==> src/rtl/mem_access_pkg.sv <==
// Shared definitions for the memory-access sequencer: size codes, trap codes,
// FSM states and the alignment rule.
package mem_access_pkg;

   typedef enum logic [1:0] {
      SZ_BYTE   = 2'd0,
      SZ_HALF   = 2'd1,
      SZ_WORD   = 2'd2,
      SZ_DOUBLE = 2'd3
   } size_e;

   localparam logic [2:0] TT_NONE    = 3'd0;
   localparam logic [2:0] TT_ALIGN   = 3'd5;
   localparam logic [2:0] TT_TIMEOUT = 3'd6;

   typedef enum logic [2:0] {
      S_IDLE = 3'd0,
      S_ACC0 = 3'd1,
      S_GAP  = 3'd2,
      S_ACC1 = 3'd3,
      S_RESP = 3'd4
   } state_e;

   // Natural alignment: half on 2, word on 4, double on 8 bytes.
   function automatic logic is_aligned(input logic [1:0] size, input logic [2:0] lsb);
      case (size)
         SZ_HALF:   return (lsb[0] == 1'b0);
         SZ_WORD:   return (lsb[1:0] == 2'b00);
         SZ_DOUBLE: return (lsb == 3'b000);
         default:   return 1'b1;
      endcase
   endfunction

endpackage

==> src/rtl/mem_access_ctrl_load_extender.sv <==
// Combinational size/sign extension of right-aligned RAM read data.
module load_extender
   import mem_access_pkg::*;
#(
   parameter int DATA_W = 32
) (
   input  logic [1:0]        size,
   input  logic              sign_ext,
   input  logic [DATA_W-1:0] din,
   output logic [DATA_W-1:0] dout
);

   // Byte and half are truncated then extended; word/double pass through.
   always_comb begin
      dout = din;
      case (size)
         SZ_BYTE: dout = {{(DATA_W-8){sign_ext & din[7]}}, din[7:0]};
         SZ_HALF: dout = {{(DATA_W-16){sign_ext & din[15]}}, din[15:0]};
         default: dout = din;
      endcase
   end

endmodule

==> src/rtl/mem_access_ctrl.sv <==
// Memory-access sequencer: byte/half/word/double loads and stores over a
// single-beat MFC handshake, with alignment check and bounded MFC wait.
module mem_access_ctrl
   import mem_access_pkg::*;
#(
   parameter int ADDR_W   = 9,
   parameter int DATA_W   = 32,
   parameter int MAX_WAIT = 8
) (
   input  logic              Clk,
   input  logic              Clr,
   input  logic              req,
   input  logic              req_we,
   input  logic [1:0]        req_size,
   input  logic              req_signed,
   input  logic [ADDR_W-1:0] req_addr,
   input  logic [DATA_W-1:0] req_wdata,
   input  logic [DATA_W-1:0] req_wdata_hi,
   output logic              busy,
   output logic              done,
   output logic              trap,
   output logic [2:0]        tt,
   output logic [DATA_W-1:0] rdata,
   output logic [DATA_W-1:0] rdata_hi,
   output logic              mem_en,
   output logic              mem_we,
   output logic [1:0]        mem_size,
   output logic [ADDR_W-1:0] mem_addr,
   output logic [DATA_W-1:0] mem_wdata,
   input  logic [DATA_W-1:0] mem_rdata,
   input  logic              MFC
);

   localparam int CNT_W = $clog2(MAX_WAIT + 1);
   localparam logic [CNT_W-1:0] CNT_LAST = CNT_W'(MAX_WAIT - 1);

   state_e              state;
   logic [CNT_W-1:0]    wait_cnt;
   logic                we_q;
   logic [1:0]          size_q;
   logic                signed_q;
   logic [ADDR_W-1:0]   addr_q;
   logic [DATA_W-1:0]   wdata_hi_q;
   logic [DATA_W-1:0]   ext_data;

   load_extender #(.DATA_W(DATA_W)) u_ext (
      .size     (size_q),
      .sign_ext (signed_q),
      .din      (mem_rdata),
      .dout     (ext_data)
   );

   // Status and RAM enable decode from the state register alone.
   assign busy   = (state != S_IDLE);
   assign done   = (state == S_RESP);
   assign mem_en = (state == S_ACC0) || (state == S_ACC1);

   // Sequencer FSM; RAM address/data/size are set up on the edge entering each beat.
   always_ff @(posedge Clk) begin
      if (Clr) begin
         state      <= S_IDLE;
         wait_cnt   <= '0;
         trap       <= 1'b0;
         tt         <= TT_NONE;
         rdata      <= '0;
         rdata_hi   <= '0;
         mem_we     <= 1'b0;
         mem_size   <= 2'd0;
         mem_addr   <= '0;
         mem_wdata  <= '0;
         we_q       <= 1'b0;
         size_q     <= 2'd0;
         signed_q   <= 1'b0;
         addr_q     <= '0;
         wdata_hi_q <= '0;
      end else begin
         case (state)
            S_IDLE: begin
               if (req) begin
                  we_q       <= req_we;
                  size_q     <= req_size;
                  signed_q   <= req_signed;
                  addr_q     <= req_addr;
                  wdata_hi_q <= req_wdata_hi;
                  wait_cnt   <= '0;
                  if (!is_aligned(req_size, req_addr[2:0])) begin
                     state <= S_RESP;
                     trap  <= 1'b1;
                     tt    <= TT_ALIGN;
                  end else begin
                     state     <= S_ACC0;
                     mem_we    <= req_we;
                     mem_size  <= (req_size == SZ_DOUBLE) ? 2'(SZ_WORD) : req_size;
                     mem_addr  <= req_addr;
                     mem_wdata <= req_wdata;
                  end
               end
            end
            S_ACC0: begin
               if (MFC) begin
                  if (!we_q) rdata <= ext_data;
                  state <= (size_q == SZ_DOUBLE) ? S_GAP : S_RESP;
               end else if (wait_cnt == CNT_LAST) begin
                  state <= S_RESP;
                  trap  <= 1'b1;
                  tt    <= TT_TIMEOUT;
               end else begin
                  wait_cnt <= wait_cnt + 1'b1;
               end
            end
            S_GAP: begin
               state     <= S_ACC1;
               wait_cnt  <= '0;
               mem_addr  <= addr_q + ADDR_W'(4);
               mem_wdata <= wdata_hi_q;
            end
            S_ACC1: begin
               if (MFC) begin
                  if (!we_q) rdata_hi <= mem_rdata;
                  state <= S_RESP;
               end else if (wait_cnt == CNT_LAST) begin
                  state <= S_RESP;
                  trap  <= 1'b1;
                  tt    <= TT_TIMEOUT;
               end else begin
                  wait_cnt <= wait_cnt + 1'b1;
               end
            end
            S_RESP: begin
               state <= S_IDLE;
               trap  <= 1'b0;
               tt    <= TT_NONE;
            end
            default: state <= S_IDLE;
         endcase
      end
   end

endmodule

==> config.mk <==
export PLATFORM = asap7
export DESIGN_NAME = mem_access_ctrl
export DESIGN_NICKNAME = d
export VERILOG_FILES = /design/src/rtl/mem_access_pkg.sv /design/src/rtl/mem_access_ctrl_load_extender.sv /design/src/rtl/mem_access_ctrl.sv
export SDC_FILE = /design/constraint.sdc
export NUM_CORES = 1
export LEC_CHECK = 0
export ABC_AREA = 0
export BUFFER_PORTS_ARGS = -buffer_cell BUFx4_ASAP7_75t_R
export CORE_UTILIZATION = 35
export CORNER = BC
export DETAILED_ROUTE_END_ITERATION = 8
export PLACE_DENSITY_LB_ADDON = 0.12
export SYNTH_ARGS = -nofsm -noshare
export SYNTH_HDL_FRONTEND = slang
export SYNTH_HIERARCHICAL = 1
export SYNTH_MINIMUM_KEEP_SIZE = 0
export SYNTH_SLANG_ARGS = --single-unit
export TNS_END_PERCENT = 10
==> constraint.sdc <==
# times in ps, capacitances in fF
create_clock -name Clk -period 570 [get_ports Clk]
set_input_delay 114 -clock Clk [delete_from_list [all_inputs] [get_ports Clk]]
set_output_delay 114 -clock Clk [all_outputs]
set_load 1 [all_outputs]
==> asap7_excerpts/config.mk <==
# From asap7/config.mk (excerpt)
# A value set with ?= is a default, which the design's own settings replace.
export DONT_USE_CELLS          = *x1p*_ASAP7* *xp*_ASAP7*
export DONT_USE_CELLS          += SDF* ICG*
export IO_PLACER_H             ?= M4
export IO_PLACER_V             ?= M5
export MIN_ROUTING_LAYER       ?= M2
export MIN_CLK_ROUTING_LAYER   ?= M4
export MAX_ROUTING_LAYER       ?= M7
==> asap7_excerpts/tech.lef <==
# From asap7/lef/asap7_tech_1x_201209.lef (excerpt)
LAYER M1
  TYPE ROUTING ;
  DIRECTION VERTICAL ;
  PITCH 0.036 ;
  WIDTH 0.018 ;
END M1
LAYER M2
  TYPE ROUTING ;
  DIRECTION HORIZONTAL ;
  WIDTH 0.018 ;
  PITCH 0.045 0.036 ;
END M2
LAYER M3
  TYPE ROUTING ;
  DIRECTION VERTICAL ;
  PITCH 0.036 ;
  WIDTH 0.018 ;
END M3
LAYER M4
  TYPE ROUTING ;
  DIRECTION HORIZONTAL ;
  PITCH 0.048 ;
  WIDTH 0.024 ;
END M4
LAYER M5
  TYPE ROUTING ;
  DIRECTION VERTICAL ;
  PITCH 0.048 ;
  WIDTH 0.024 ;
END M5
LAYER M6
  TYPE ROUTING ;
  DIRECTION HORIZONTAL ;
  PITCH 0.064 ;
  WIDTH 0.032 ;
END M6
LAYER M7
  TYPE ROUTING ;
  DIRECTION VERTICAL ;
  PITCH 0.064 ;
  WIDTH 0.032 ;
  TYPE ROUTING ;
  DIRECTION VERTICAL ;
END M7
# From asap7/lef/asap7sc7p5t_28_R_1x_220121a.lef (excerpt)
SITE asap7sc7p5t
  CLASS CORE ;
  SIZE 0.054 BY 0.270 ;
END asap7sc7p5t
==> asap7_excerpts/setRC.tcl <==
# From asap7/setRC.tcl (excerpt)
# Resistance in kohm and capacitance in fF, per um of wire. Final timing uses extracted values instead.
set_layer_rc -layer M2 -resistance 4.62311E-02 -capacitance 1.84542E-01
set_layer_rc -layer M3 -resistance 3.63251E-02 -capacitance 1.53955E-01
set_layer_rc -layer M4 -resistance 2.03083E-02 -capacitance 1.89434E-01
set_layer_rc -layer M5 -resistance 1.93005E-02 -capacitance 1.71593E-01
set_layer_rc -layer M6 -resistance 1.18619E-02 -capacitance 1.76146E-01
set_layer_rc -layer M7 -resistance 1.25311E-02 -capacitance 1.47030E-01
set_wire_rc -signal -resistance 3.23151E-02 -capacitance 1.73323E-01
set_wire_rc -clock -resistance 5.13971E-02 -capacitance 1.44549E-01
==> asap7_excerpts/cells.lib <==
/* Parts of the Liberty data used for synthesis and timing (excerpt, values as in the source). It
   holds, for a selection of cell families, the type with the most total area after synthesis of the
   first run. Some cells of the worst setup path after layout of the first run are included. Some of
   that path's arcs have their delay table, with only the index points near the path's slews and
   loads. Of an arc's conditions, only those that set its delay on the path are kept. The other
   tables are samples, cut to their first index points. Units and nominal conditions, the same in
   each file, are given once. Everything else is left out. */
/* asap7/lib/NLDM/asap7sc7p5t_AO_RVT_FF_nldm_211120.lib.gz */
library (asap7sc7p5t_AO_RVT_FF_nldm_211120) {
  delay_model : table_lookup;
  capacitive_load_unit (1,ff);
  leakage_power_unit : "1pW";
  time_unit : "1ps";
  voltage_unit : "1V";
  nom_temperature : 0;
  nom_voltage : 0.77;
  operating_conditions (PVT_0P77V_0C) {
    process : 1;
    temperature : 0;
    voltage : 0.77;
  }
  cell (AOI211x1_ASAP7_75t_R) {
    area : 0.17496;
    leakage_power () {
      value : 49.4074;
    }
    pin (Y) {
      direction : output;
      function : "(!A1 * !B * !C) + (!A2 * !B * !C)";
    }
    pin (A1) {
      direction : input;
      capacitance : 0.91577;
    }
    pin (A2) {
      direction : input;
      capacitance : 0.997;
    }
    pin (B) {
      direction : input;
      capacitance : 0.975073;
    }
    pin (C) {
      direction : input;
      capacitance : 1.05968;
    }
  }
}
/* asap7/lib/NLDM/asap7sc7p5t_INVBUF_RVT_FF_nldm_220122.lib.gz */
library (asap7sc7p5t_INVBUF_RVT_FF_nldm_211120) {
  lu_table_template (delay_template_7x7_x1) {
    variable_1 : input_net_transition;
    variable_2 : total_output_net_capacitance;
  }
  cell (BUFx3_ASAP7_75t_R) {
    area : 0.08748;
    pin (Y) {
      direction : output;
      function : "A";
      timing () {
        related_pin : "A";
        timing_sense : positive_unate;
        timing_type : combinational;
        cell_fall (delay_template_7x7_x1) {
          index_1 ("160, 320");
          index_2 ("5.76, 11.52, 23.04");
          values ( \
            "42.1467, 47.4446, 56.6964", \
            "55.6697, 61.3955, 71.0156" \
          );
        }
      }
    }
    pin (A) {
      direction : input;
      capacitance : 0.693513;
    }
  }
  cell (BUFx4_ASAP7_75t_R) {
    area : 0.10206;
    pin (Y) {
      direction : output;
      function : "A";
      timing () {
        related_pin : "A";
        timing_sense : positive_unate;
        timing_type : combinational;
        cell_rise (delay_template_7x7_x1) {
          index_1 ("5, 10");
          index_2 ("23.04, 46.08, 92.16, 184.32");
          values ( \
            "33.219, 48.7811, 79.6383, 141.174", \
            "34.855, 50.4022, 81.2992, 142.764" \
          );
        }
      }
    }
    pin (A) {
      direction : input;
      capacitance : 0.581966;
    }
  }
  cell (INVx1_ASAP7_75t_R) {
    area : 0.04374;
    leakage_power () {
      value : 32.6162;
    }
    pin (Y) {
      direction : output;
      function : "!A";
    }
    pin (A) {
      direction : input;
      capacitance : 0.683716;
    }
  }
  cell (INVx2_ASAP7_75t_R) {
    area : 0.05832;
    pin (Y) {
      direction : output;
      function : "!A";
      timing () {
        related_pin : "A";
        timing_sense : negative_unate;
        timing_type : combinational;
        cell_fall (delay_template_7x7_x1) {
          index_1 ("80, 160");
          index_2 ("46.08, 92.16");
          values ( \
            "80.2448, 133.61", \
            "104.484, 160.105" \
          );
        }
      }
    }
    pin (A) {
      direction : input;
      capacitance : 1.32045;
    }
  }
}
/* asap7/lib/NLDM/asap7sc7p5t_OA_RVT_FF_nldm_211120.lib.gz */
library (asap7sc7p5t_OA_RVT_FF_nldm_211120) {
  lu_table_template (delay_template_7x7_x1) {
    variable_1 : input_net_transition;
    variable_2 : total_output_net_capacitance;
  }
  power_lut_template (power_template_7x7_x1) {
    variable_1 : input_transition_time;
    variable_2 : total_output_net_capacitance;
  }
  cell (OA211x2_ASAP7_75t_R) {
    area : 0.11664;
    leakage_power () {
      value : 109.87;
    }
    pin (Y) {
      direction : output;
      function : "(A1 * B * C) + (A2 * B * C)";
      timing () {
        related_pin : "C";
        timing_sense : positive_unate;
        timing_type : combinational;
        when : "(A1 * A2 * B)";
        cell_fall (delay_template_7x7_x1) {
          index_1 ("20, 40, 80");
          index_2 ("1.44, 2.88");
          values ( \
            "31.9513, 34.8739", \
            "39.046, 41.9706", \
            "51.105, 54.2167" \
          );
        }
      }
      internal_power () {
        related_pin : "C";
        when : "(!A1 * A2 * B)";
        rise_power (power_template_7x7_x1) {
          index_1 ("5, 10");
          index_2 ("1.44, 2.88, 5.76");
          values ( \
            "0.241871, 0.248194, 0.257926", \
            "0.239628, 0.245737, 0.255553" \
          );
        }
      }
    }
    pin (A1) {
      direction : input;
      capacitance : 0.541166;
    }
    pin (A2) {
      direction : input;
      capacitance : 0.570419;
    }
    pin (B) {
      direction : input;
      capacitance : 0.437017;
    }
    pin (C) {
      direction : input;
      capacitance : 0.447261;
    }
  }
}
/* asap7/lib/NLDM/asap7sc7p5t_SIMPLE_RVT_FF_nldm_211120.lib.gz */
library (asap7sc7p5t_SIMPLE_RVT_FF_nldm_250407) {
  cell (NAND2x1_ASAP7_75t_R) {
    area : 0.08748;
    cell_leakage_power : 73.0228;
    leakage_power () {
      value : 73.0228;
    }
    pin (Y) {
      direction : output;
      function : "(!A) + (!B)";
    }
    pin (A) {
      direction : input;
      capacitance : 1.07898;
    }
    pin (B) {
      direction : input;
      capacitance : 1.08055;
    }
  }
}
/* asap7/lib/NLDM/asap7sc7p5t_SEQ_RVT_FF_nldm_220123.lib */
library (asap7sc7p5t_SEQ_RVT_FF_nldm_220123) {
  power_lut_template (passive_power_template_7x1) {
    variable_1 : input_transition_time;
  }
  cell (DFFHQNx1_ASAP7_75t_R) {
    area : 0.2916;
    leakage_power () {
      value : 150.698;
    }
    pin (QN) {
      direction : output;
      function : "IQN";
    }
    pin (CLK) {
      direction : input;
      capacitance : 0.52201;
      internal_power () {
        when : "(!D * !QN)";
        fall_power (passive_power_template_7x1) {
          index_1 ("5, 10, 20");
          values ( \
            "0.729938, 0.724046, 0.718802" \
          );
        }
      }
    }
    pin (D) {
      direction : input;
      capacitance : 0.62135;
    }
    ff (IQN,IQNN) {
      clocked_on : "CLK";
      next_state : "!D";
    }
  }
}
# Use of the excerpt's cells after synthesis of the first run
# synth_cells_by_type
lib_cell,n,area_um2
DFFHQNx1,163,47.531
OA211x2,156,18.196
NAND2x1,94,8.223
AOI211x1,39,6.823
INVx1,130,5.686
BUFx3,4,0.350
INVx2,1,0.058
other types (26),234,22.337
all cells,821,109.204

# Cell delays on the worst setup path of the routed design of the first run
# Extracted parasitics: loads include the wires, and delays are computed at the effective capacitance, not at the whole load.
# layout_launch
path_type,in2reg
port_arrival_ps,114.0
# layout_path_arcs
lib_cell,pins,edge_in_out,input_wire_delay_ps,input_slew_ps,load_cap_fF,cell_delay_ps
BUFx4,A -> Y,rise -> rise,0.0,0.1,55.58,28.6
INVx2,A -> Y,rise -> fall,42.6,158.2,58.46,110.9
BUFx3,A -> Y,fall -> fall,11.3,187.1,19.19,52.8
OA211x2,C -> Y,fall -> fall,6.6,46.6,0.70,39.5
# layout_capture
arrival_ps,406.4
required_ps,625.8
slack_ps,219.3

==> flow_metrics.py, run 1 <==
metrics = {
    "finish": {
        "areaGrowthSynthToFinish_pct": 25.4,
        "n_antenna_cell": 0,
        "nNetsFinal": 1109,
        "fin_cells": 1139,
        "n_fill_cell": 1599,
        "drive_gt1_frac": 0.471,
    },
    "sta": {
        "fin_skew_ps": 3.86,
        "timing.final.ws_setup_ps": 219,
        "rsz0062_at_grt": "no",
        "post-route-min-period_ps": 351,
        "max_freq_mhz": 2850,
        "relSlewSlack": 0.295,
        "fin_setup_tns_ps": 0,
        "finalSetupViolations": 0,
        "finalHoldViolations": 0,
        "report.final.slew_viol_count": 0,
        "worst_pin_slew_ps": 225,
        "fin_crit_sh": 0.615,
    },
    "clock_network": {
        "clockBufferDepth": 2,
        "cts.sinks": 163,
        "cts_made_buffers": 17,
        "clkLatencyLatePin_ps": 62,
        "h-tree-depth": 4,
        "cts_root_buf": "BUFx4",
        "clk_pin_slew_ps": 15,
        "cts.repair.resized": 0,
        "hold_buffers": 0,
        "cts_tree": "done",
        "cts_setup_buffers": 0,
    },
    "logic_synthesis": {
        "synthArstFlopShare": 0,
        "yosys_warnings": 33,
        "syn_inst": 821,
        "syn_nets": 934,
        "yosysSeqAreaShare": 0.435,
        "syn_area_per_cell_um2": 0.133,
        "synth_area_um2": 109,
        "ys_types": 33,
        "ys_ff_latch": 163,
        "synthFlopType": "DFFHQNx1",
    },
    "drt": {
        "m2_length_um": 1140,
        "post-route-drc-count": 0,
        "post_drt_wl_per_cell_um": 2.33,
        "routed_wl_um": 2660,
        "vias": 8119,
        "drtIter0Drc": 179,
        "wl_m3_um": 1140,
        "drt-pass1-iter-count": 4,
        "viasPerCell": 7.13,
        "wl_m4_um": 250,
        "ant_nets": 0,
    },
    "flow_run": {
        "max_cap_viol_count": 0,
    },
    "grt": {
        "grt_usage": 0.0821,
        "grt-busiest-layer": "M2",
        "globalRoutem4Util": 0.0329,
        "gr-total-overflow": 0,
        "m3_usage": 0.146,
        "grt_pass1_vias": 7619,
        "grt_max_degree": 92,
        "globalRoutem2Util": 0.198,
        "grt_pass1_wl_um": 4030,
    },
    "floorplanning": {
        "die_h_um": 19.7,
        "row_count": 65,
        "die_x_um": 19.7,
        "fp.dieArea_um2": 387,
        "initial_utilization": 0.353,
        "core_area_um2": 309,
        "ios": 228,
    },
    "power_and_ir_drop": {
        "power_mw": 1.11,
        "switchingPower_uw": 299,
        "p_leak_nw": 90.3,
        "max-vdd-ir-drop_mv": 2.22,
        "clkPwrFrac": 0.388,
        "swShare": 0.268,
        "combPwrFrac": 0.175,
        "internal_power_uw": 815,
        "p_seq_frac": 0.437,
        "pwr_density_cell_nw_per_um2": 8130,
    },
    "placement": {
        "place_ws_ps": 184,
        "dp_hpwl_um": 1780,
        "io_buffers": 227,
        "place.gp.congestion": 0.537,
        "post-place-cells": 1107,
    },
    "setup_path": {
        "path_class": "input pin to flip-flop",
        "path_max_fanout": 91,
        "startpoint_type": "input pin",
        "arrival_ps": 406,
        "endpoint_kind": "flip-flop",
        "required_ps": 626,
    },
    "min_path": {
        "hold_class": "flip-flop to flip-flop",
    },
    "status": {
        "status": "finished clean",
    },
}
[critical path, cell delays in order]
cell     delay (ps)
BUFx4            29
INVx2           111
BUFx3            53
OA211x2          40
[cells by family after synthesis]
family          after synthesis  share of synthesized area
compound gates              315                      0.340
buf+inv                     209                      0.111
flops                       163                      0.435
simple gates                130                      0.107
xor+xnor                      4                    0.00587
[synthesized netlist by cell type, drive strengths merged (5+ instances only)]
master,number,area (um2)
OA211,156,18.2
AO22,16,2.25
AND2,12,1.17
OA21,14,1.43
AO21,77,6.75
NAND2,94,8.22
OR2,6,0.554
OAI21,6,0.700
OR3,5,0.437
AOI211,39,6.82
DFFHQN,163,47.5
INV,131,5.74
BUF,78,6.42
[final timing paths]
check | startpoint | to | slack, ps | cells past startpoint
max | Clr | rdata[21]$_SDFFE_PP0P_ | 219 | 4
min | wdata_hi_q[20]$_SDFFE_PP0P_ | mem_wdata[20]$_SDFFE_PP0P_ | 37 | 1
min reg2reg | wdata_hi_q[20]$_SDFFE_PP0P_ | mem_wdata[20]$_SDFFE_PP0P_ | 37 | 1
max reg2reg | state[0]$_SDFFE_PP0P_ | rdata_hi[10]$_SDFFE_PP0P_ | 240 | 5
[through the flow]
step / instance area (um2) / hold WS (ps) / util
6_report: 137 / 37.4 / 0.443
5_1_grt: 137 / 38.8 / 0.443
2_1_floorplan: 109 / 35.6 / -
3_5_place_dp: 130 / 37.1 / 0.422
4_1_cts: 137 / 37.9 / 0.443
3_3_place_gp: 130 / 38.4 / 0.422
[layout by cell type (no fill, tap or decap), types with 10 or more instances in the layout]
cell type / netlist / final
AO21x1: 76 / 76
OA211x2: 156 / 156
DFFHQNx1: 163 / 163
AND2x2: 10 / 10
BUFx10: 0 / 16
INVx1: 130 / 129
NAND2x1: 94 / 93
BUFx4: 0 / 228
AOI211x1: 39 / 39
AO22x2: 10 / 10
OA21x2: 14 / 14
[final cells by class]
cell class / count / area [um2] / share of cell area
clock inverters: 11 / 2.08 / 0.0152
clock buffers: 21 / 4.39 / 0.0320
multi-input cells: 449 / 49.6 / 0.362
inverters: 131 / 5.76 / 0.0420
flip-flops and latches: 163 / 47.5 / 0.347
well taps: 130 / 3.79 / 0.0277
repair buffers: 234 / 23.8 / 0.174
[flip-flops by register name, summed over array words and instances (netlist names)]
| name | flops |
|---|---|
| addr_q | 9 |
| mem_addr | 9 |
| mem_size | 2 |
| mem_wdata | 32 |
| mem_we | 1 |
| rdata | 32 |
| rdata_hi | 32 |
| signed_q | 1 |
| size_q | 2 |
| state | 3 |
| trap | 1 |
| tt | 2 |
| wait_cnt | 4 |
| wdata_hi_q | 32 |
| we_q | 1 |
[metal layers]
| metal | vias to the layer above | part of all wire |
|---|---|---|
| M4 | 127 | 0.094 |
| M5 | 0 | 0.046 |
| M2 | 4365 | 0.43 |
| M3 | 455 | 0.43 |
| M1 | 3172 | - |
| M6 | 0 | 0 |
| M7 | - | 0 |
[power by group through the flow]
| stage | clock network (mW) | registers (mW) | logic (mW) |
|---|---|---|---|
| floorplan | 0 | 0.499 | 0.136 |
| global placement | 0 | 0.502 | 0.195 |
| detailed placement | 0 | 0.502 | 0.194 |
| CTS | 0.439 | 0.488 | 0.196 |
| global route | 0.450 | 0.489 | 0.204 |
| finish | 0.432 | 0.487 | 0.195 |
(Power assumes the default switching activity.)
==> run 2, diff against run 1 <==
--- a/config.mk
+++ b/config.mk
@@ -5,7 +5,7 @@
 export SDC_FILE = /design/constraint.sdc
 export NUM_CORES = 1
 export LEC_CHECK = 0
-export ABC_AREA = 0
+export ABC_AREA = 1
 export BUFFER_PORTS_ARGS = -buffer_cell BUFx4_ASAP7_75t_R
 export CORE_UTILIZATION = 35
 export CORNER = BC
==> constraint.sdc (replaced) <==
# times in ps, capacitances in fF
create_clock -name Clk -period 330 [get_ports Clk]
set_input_delay 66 -clock Clk [delete_from_list [all_inputs] [get_ports Clk]]
set_output_delay 66 -clock Clk [all_outputs]
set_load 1 [all_outputs]
==> run 2 against run 1 <==
  * Power grew 84%
  * Sequential share of layout area shrank 2.3 points
  * Critical endpoint is now mem_en
  * Sequential cell count is the same
  * Clock skew grew 0.39 ps
  * Wire length grew 3.2%
==> flow_metrics.py, run 2 <==
metrics = {
    "sta": {
        "relSlewSlack": 0.600,
        "max_freq_mhz": 3760,
        "finalHoldViolations": 0,
        "post-route-min-period_ps": 266,
        "fin_setup_tns_ps": 0,
        "rsz0062_at_grt": "no",
        "finalSetupViolations": 0,
        "report.final.slew_viol_count": 0,
        "fin_skew_ps": 4.25,
        "worst_pin_slew_ps": 128,
        "fin_crit_sh": 0.805,
        "timing.final.ws_setup_ps": 64.3,
    },
    "drt": {
        "drt-pass1-iter-count": 3,
        "drtIter0Drc": 121,
        "routed_wl_um": 2740,
        "post_drt_wl_per_cell_um": 2.15,
        "vias": 8420,
        "ant_nets": 0,
        "post-route-drc-count": 0,
        "viasPerCell": 6.60,
        "m2_length_um": 1180,
        "wl_m3_um": 1180,
        "wl_m4_um": 272,
    },
    "finish": {
        "postLayoutCoreUtil": 0.442,
        "drive_gt1_frac": 0.443,
        "areaGrowthSynthToFinish_pct": 24.3,
        "nNetsFinal": 1241,
        "final_common_cell": "BUFx4",
        "n_antenna_cell": 0,
        "mostFrequentLayoutCells": "BUFx4 (228), INVx1 (168), DFFHQNx1 (163)",
    },
    "status": {
        "status": "finished clean",
    },
    "clock_network": {
        "cts_made_buffers": 17,
        "cts.sinks": 163,
        "cts_setup_buffers": 0,
        "cts.repair.resized": 0,
        "h-tree-depth": 4,
        "cts_tree": "done",
        "clk_pin_slew_ps": 14,
        "clockBufferDepth": 2,
        "cts_root_buf": "BUFx4",
        "clkLatencyLatePin_ps": 64,
        "hold_buffers": 0,
    },
    "logic_synthesis": {
        "synth_top_area_cell": "DFFHQNx1",
        "synth_top_cell_area_share": 0.403,
        "syn_area_per_cell_um2": 0.125,
        "synthArstFlopShare": 0,
        "yosys-top-cells-count": "INVx1 (169), DFFHQNx1 (163), NAND2x1 (117), OA21x2 (92), OA211x2 (68)",
        "yosysSeqAreaShare": 0.403,
        "ys_types": 28,
        "synth_area_um2": 118,
        "syn_nets": 1054,
        "synthTopCellsByArea": "DFFHQNx1 (40%), NAND2x1 (8.7%), OA21x2 (8.0%)",
        "yosysMostFrequentCell": "INVx1",
        "syn_inst": 941,
        "synthFlopType": "DFFHQNx1",
        "ys_ff_latch": 163,
        "yosys_warnings": 33,
    },
    "setup_path": {
        "path_class": "flip-flop to output port",
        "endpoint_kind": "output port",
        "r2r_start": "state[0]$_SDFFE_PP0P_",
        "worstPathCellList": "INVx1 -> NOR2x2 -> BUFx4",
        "critPathMaxStageDelay_ps": 58,
        "crit_start": "state[2]$_SDFFE_PP0P_",
        "r2r_setup_slack_ps": 79,
        "startpoint_type": "flip-flop",
        "required_ps": 264,
        "crit_slowest_cell": "DFFHQNx1",
        "arrival_ps": 200,
        "path_max_fanout": 8,
        "crit_buf_inv": 2,
        "cpLargestDelayFamily": "flip-flops",
    },
    "power_and_ir_drop": {
        "max-vdd-ir-drop_mv": 4.56,
        "p_leak_nw": 98.8,
        "pwr_density_cell_nw_per_um2": 14000,
    },
    "floorplanning": {
        "core_area_um2": 331,
        "fp.dieArea_um2": 414,
        "die_x_um": 20.4,
        "row_count": 67,
        "initial_utilization": 0.356,
        "ios": 228,
        "die_h_um": 20.4,
    },
    "placement": {
        "place.gp.congestion": 0.518,
        "io_buffers": 227,
        "dp_hpwl_um": 1900,
        "place_ws_ps": 82.3,
    },
    "min_path": {
        "hold_class": "input pin to flip-flop",
        "hold_start": "req_wdata_hi[5]",
    },
    "grt": {
        "grt_pass1_vias": 7994,
        "gr-total-overflow": 0,
        "grt_usage": 0.0811,
        "grt_pass1_wl_um": 4230,
        "grt_max_degree": 56,
    },
    "flow_run": {
        "max_cap_viol_count": 0,
    },
}
[run 2: cell count changes after synthesis, sizes merged, moves of 15 or more]
cell / previous run / this run
OA211: 156 / 68
OA21: 14 / 92
AO21: 77 / 14
AOI21: 2 / 56
INV: 131 / 173
AOI211: 39 / 0
NAND2: 94 / 131
AOI22: 0 / 32
OR4: 1 / 32
AND2: 12 / 41
NOR2: 3 / 22
AO22: 16 / 1
OAI21: 6 / 21
[run 2: kinds of logic after synthesis]
kind of cell | synth area share
AO/OA/AOI/OAI | 0.275
XOR/XNOR | 0.00408
buffers and inverters | 0.120
flip-flops | 0.403
AND/OR/NAND/NOR | 0.197
[run 2: per-layer routing]
metal  GRT usage  part of all wire  vias up
M6             0                 0        0
M7             0                 0        -
M5        0.0286             0.041        0
M1             -                 -     3421
M2         0.190              0.43     4457
M3         0.145              0.43      429
M4        0.0369             0.099      113
[run 2: through the flow]
step / hold slack (ps) / power, mW / instances / instance area [um2]
floorplan: 35.1 / 1.15 / 941 / 118
global placement: 36.3 / 1.26 / 1243 / 140
detailed placement: 36.9 / 1.26 / 1243 / 140
CTS: 17.1 / 2.07 / 1275 / 147
global route: 15.2 / 2.11 / 1275 / 147
finish: 20.5 / 2.05 / 1275 / 147
[run 2: layout make-up]
cell class	count	area, um2
clock buffer	23	5.47
clock inverter	9	0.889
fill	1702	185
inverter	173	7.64
multi-input combinational	528	56.2
sequential	163	47.5
tap	134	3.91
timing repair buffer	245	24.9
[run 2: path summary, 6_finish.rpt]
kind / cells after the start / end
worst max-delay path: 3 / mem_en
worst min-delay path: 2 / wdata_hi_q[5]$_SDFFE_PP0P_
worst max register to register: 7 / mem_wdata[20]$_SDFFE_PP0P_
worst min register to register: 1 / mem_size[1]$_SDFFE_PP0P_
[run 2: where the power goes]
part	internal, mW	leakage (nW)	total, mW	switching, mW
clock network	0.495	6.05	0.821	0.326
registers	0.815	26.6	0.836	0.0212
logic	0.195	66.2	0.394	0.199
[run 2: worst reg2reg max path, stage by stage (launching register included)]
cell	delay, ps
DFFHQNx1	64
NAND2x2	26
NOR2x2	29
INVx2	38
BUFx3	36
AND2x2	23
AOI22x1	8
AOI21x1	12
==> run 3, diff against run 2 <==
--- a/config.mk
+++ b/config.mk
@@ -5,7 +5,7 @@
 export SDC_FILE = /design/constraint.sdc
 export NUM_CORES = 1
 export LEC_CHECK = 0
-export ABC_AREA = 1
+export ABC_AREA = 0
 export BUFFER_PORTS_ARGS = -buffer_cell BUFx4_ASAP7_75t_R
 export CORE_UTILIZATION = 35
 export CORNER = BC
==> constraint.sdc (replaced) <==
# times in ps, capacitances in fF
create_clock -name Clk -period 260 [get_ports Clk]
set_input_delay 52 -clock Clk [delete_from_list [all_inputs] [get_ports Clk]]
set_output_delay 52 -clock Clk [all_outputs]
set_load 1 [all_outputs]
==> run 3 against run 2 <==
  * Clock skew fell by 0.27 ps
  * First-iteration DRC count rose by 36%
  * Cell count fell by 9.3%
  * Clock power rose by 32%
==> flow_metrics.py, run 3 (same netlist as run 1, synthesis figures left out) <==
metrics = {
    "power_and_ir_drop": {
        "combPwrFrac": 0.168,
        "p_seq_frac": 0.415,
        "swShare": 0.250,
        "internal_power_mw": 1.93,
        "switchingPower_uw": 645,
        "p_leak_nw": 93.8,
        "clkPwrFrac": 0.418,
        "max-vdd-ir-drop_mv": 5.22,
        "pwr_density_cell_nw_per_um2": 18500,
    },
    "drt": {
        "post-route-drc-count": 0,
        "vias": 8345,
        "post_drt_wl_per_cell_um": 2.34,
        "routed_wl_um": 2700,
        "ant_nets": 0,
        "drtIter0Drc": 165,
        "viasPerCell": 7.22,
        "drt-pass1-iter-count": 4,
    },
    "setup_path": {
        "startpoint_type": "flip-flop",
        "arrival_ps": 198,
        "r2r_start": "state[1]$_SDFFE_PP0P_",
        "crit_slowest_cell": "DFFHQNx1",
        "reg2reg_to": "mem_wdata[6]$_SDFFE_PP0P_",
        "cpLargestDelayFamily": "flip-flops",
        "path_class": "flip-flop to output port",
        "r2r_setup_slack_ps": 28,
        "crit_start": "state[2]$_SDFFE_PP0P_",
        "critPathMaxStageDelay_ps": 57,
        "endpoint_kind": "output port",
        "path_max_fanout": 8,
        "worstPathCellList": "AND3x2 -> INVx1 -> BUFx4",
        "crit_cells": 3,
        "r2r_cells": 5,
        "cp-endpoint": "busy",
        "required_ps": 208,
        "crit_buf_inv": 2,
    },
    "clock_network": {
        "cts_tree": "done",
        "cts_made_buffers": 17,
        "hold_buffers": 0,
        "clockBufferDepth": 2,
        "cts_root_buf": "BUFx4",
        "cts.sinks": 163,
        "clkLatencyLatePin_ps": 63,
        "h-tree-depth": 4,
        "clk_pin_slew_ps": 15,
    },
    "sta": {
        "worst_pin_slew_ps": 133,
        "relSlewSlack": 0.583,
        "rsz0062_at_grt": "no",
        "report.final.slew_viol_count": 0,
        "finalHoldViolations": 0,
        "fin_setup_tns_ps": 0,
        "finalSetupViolations": 0,
        "fin_skew_ps": 3.98,
        "hold_slack_ps": 12.4,
        "fin_crit_sh": 0.962,
        "post-route-min-period_ps": 250,
        "max_freq_mhz": 4000,
    },
    "finish": {
        "areaGrowthSynthToFinish_pct": 27.6,
        "postLayoutCoreUtil": 0.451,
        "n_antenna_cell": 0,
        "multi_input_area_um2": 49.6,
        "final_common_cell": "BUFx4",
        "drive_gt1_frac": 0.481,
        "n_fill_cell": 1557,
        "nNetsFinal": 1126,
        "ff_latch_area_um2": 47.5,
        "mostFrequentLayoutCells": "BUFx4 (228), DFFHQNx1 (162), OA211x2 (156)",
        "final_area_um2": 139,
    },
    "grt": {
        "gr-total-overflow": 0,
        "grt_pass1_wl_um": 4100,
        "grt_pass1_vias": 7592,
        "grt_usage": 0.0836,
        "grt_max_degree": 54,
    },
    "floorplanning": {
        "die_x_um": 19.7,
        "fp.dieArea_um2": 387,
        "row_count": 65,
        "die_h_um": 19.7,
        "core_area_um2": 309,
        "ios": 228,
        "initial_utilization": 0.353,
    },
    "min_path": {
        "hold_class": "input pin to flip-flop",
    },
    "status": {
        "status": "finished clean",
    },
    "flow_run": {
        "max_cap_viol_count": 0,
    },
    "placement": {
        "io_buffers": 227,
        "place_area_um2": 132,
        "place.gp.congestion": 0.546,
        "dp_hpwl_um": 1860,
    },
}
run 3: cell types whose count changed in the layout (fill, tap and decap cells not counted), sizes merged, moves of 29 or more:
cell / previous run / this run
AND2: 41 / 12
AO21: 14 / 77
AOI21: 56 / 2
AOI211: 0 / 39
AOI22: 32 / 0
INV: 182 / 136
NAND2: 131 / 94
OA21: 92 / 14
OA211: 68 / 156
OR4: 32 / 1
run 3: per-layer routing:
metal | routed length [um] | vias up | global-route usage | share of wire
M7 | 0 | - | 0 | 0
M6 | 0 | 0 | 0 | 0
M5 | 127 | 4 | 0.0273 | 0.047
M4 | 274 | 132 | 0.0384 | 0.10
M3 | 1190 | 478 | 0.153 | 0.44
M2 | 1110 | 4525 | 0.192 | 0.41
M1 | - | 3206 | - | -
run 3: what timing repair did:
action	in CTS	in global routing
resized for setup	2	0
endpoints found under the setup margin	1	1
setup buffers	0	2
hold endpoints to repair	0	0
run 3: power by group through the flow:
stage               registers, mW  logic, mW  clock network (mW)
CTS                          1.07      0.433                1.09
detailed placement           1.10      0.430                   0
floorplan                    1.09      0.298                   0
global route                 1.07      0.452                1.11
global placement             1.10      0.430                   0
finish                       1.07      0.432                1.08
run 3: worst min-delay path by stage:
stage               slack (ps)  depth (start not counted)                      from                          end
finish                      12                          2          req_wdata_hi[13]  wdata_hi_q[13]$_SDFFE_PP0P_
global route                 8                          2          req_wdata_hi[13]  wdata_hi_q[13]$_SDFFE_PP0P_
CTS                         11                          2             mem_rdata[18]    rdata_hi[18]$_SDFFE_PP0P_
detailed placement          37                          1  wait_cnt[3]$_SDFFE_PP0P_     wait_cnt[3]$_SDFFE_PP0P_
global placement            37                          1  wait_cnt[3]$_SDFFE_PP0P_     wait_cnt[3]$_SDFFE_PP0P_
floorplan                   36                          1  wait_cnt[3]$_SDFFE_PP0P_     wait_cnt[3]$_SDFFE_PP0P_
run 3: area by class of cell:
class,instances,area share
Inverter,131,0.0413
Tap cell,130,0.0272
Clock buffer,25,0.0414
Clock inverter,7,0.00847
Sequential cell,163,0.341
Timing Repair Buffer,251,0.185
Multi-Input combinational cell,449,0.356
run 3: metrics by stage:
step | power [mW] | cells | setup WS [ps]
2_1_floorplan | 1.39 | 821 | 61.6
3_3_place_gp | 1.53 | 1122 | 26.9
3_5_place_dp | 1.53 | 1122 | 25.9
4_1_cts | 2.59 | 1154 | 3.53
5_1_grt | 2.64 | 1156 | 1.86
6_report | 2.58 | 1156 | 9.77
run 3: worst register-to-register path, delay by kind of cell (launching register included):
family	cells	stage delay (ps)
buffers and inverters	2	75
AOI/OAI and AO/OA	2	82
DFF	1	52
and+or+nand+nor	1	10
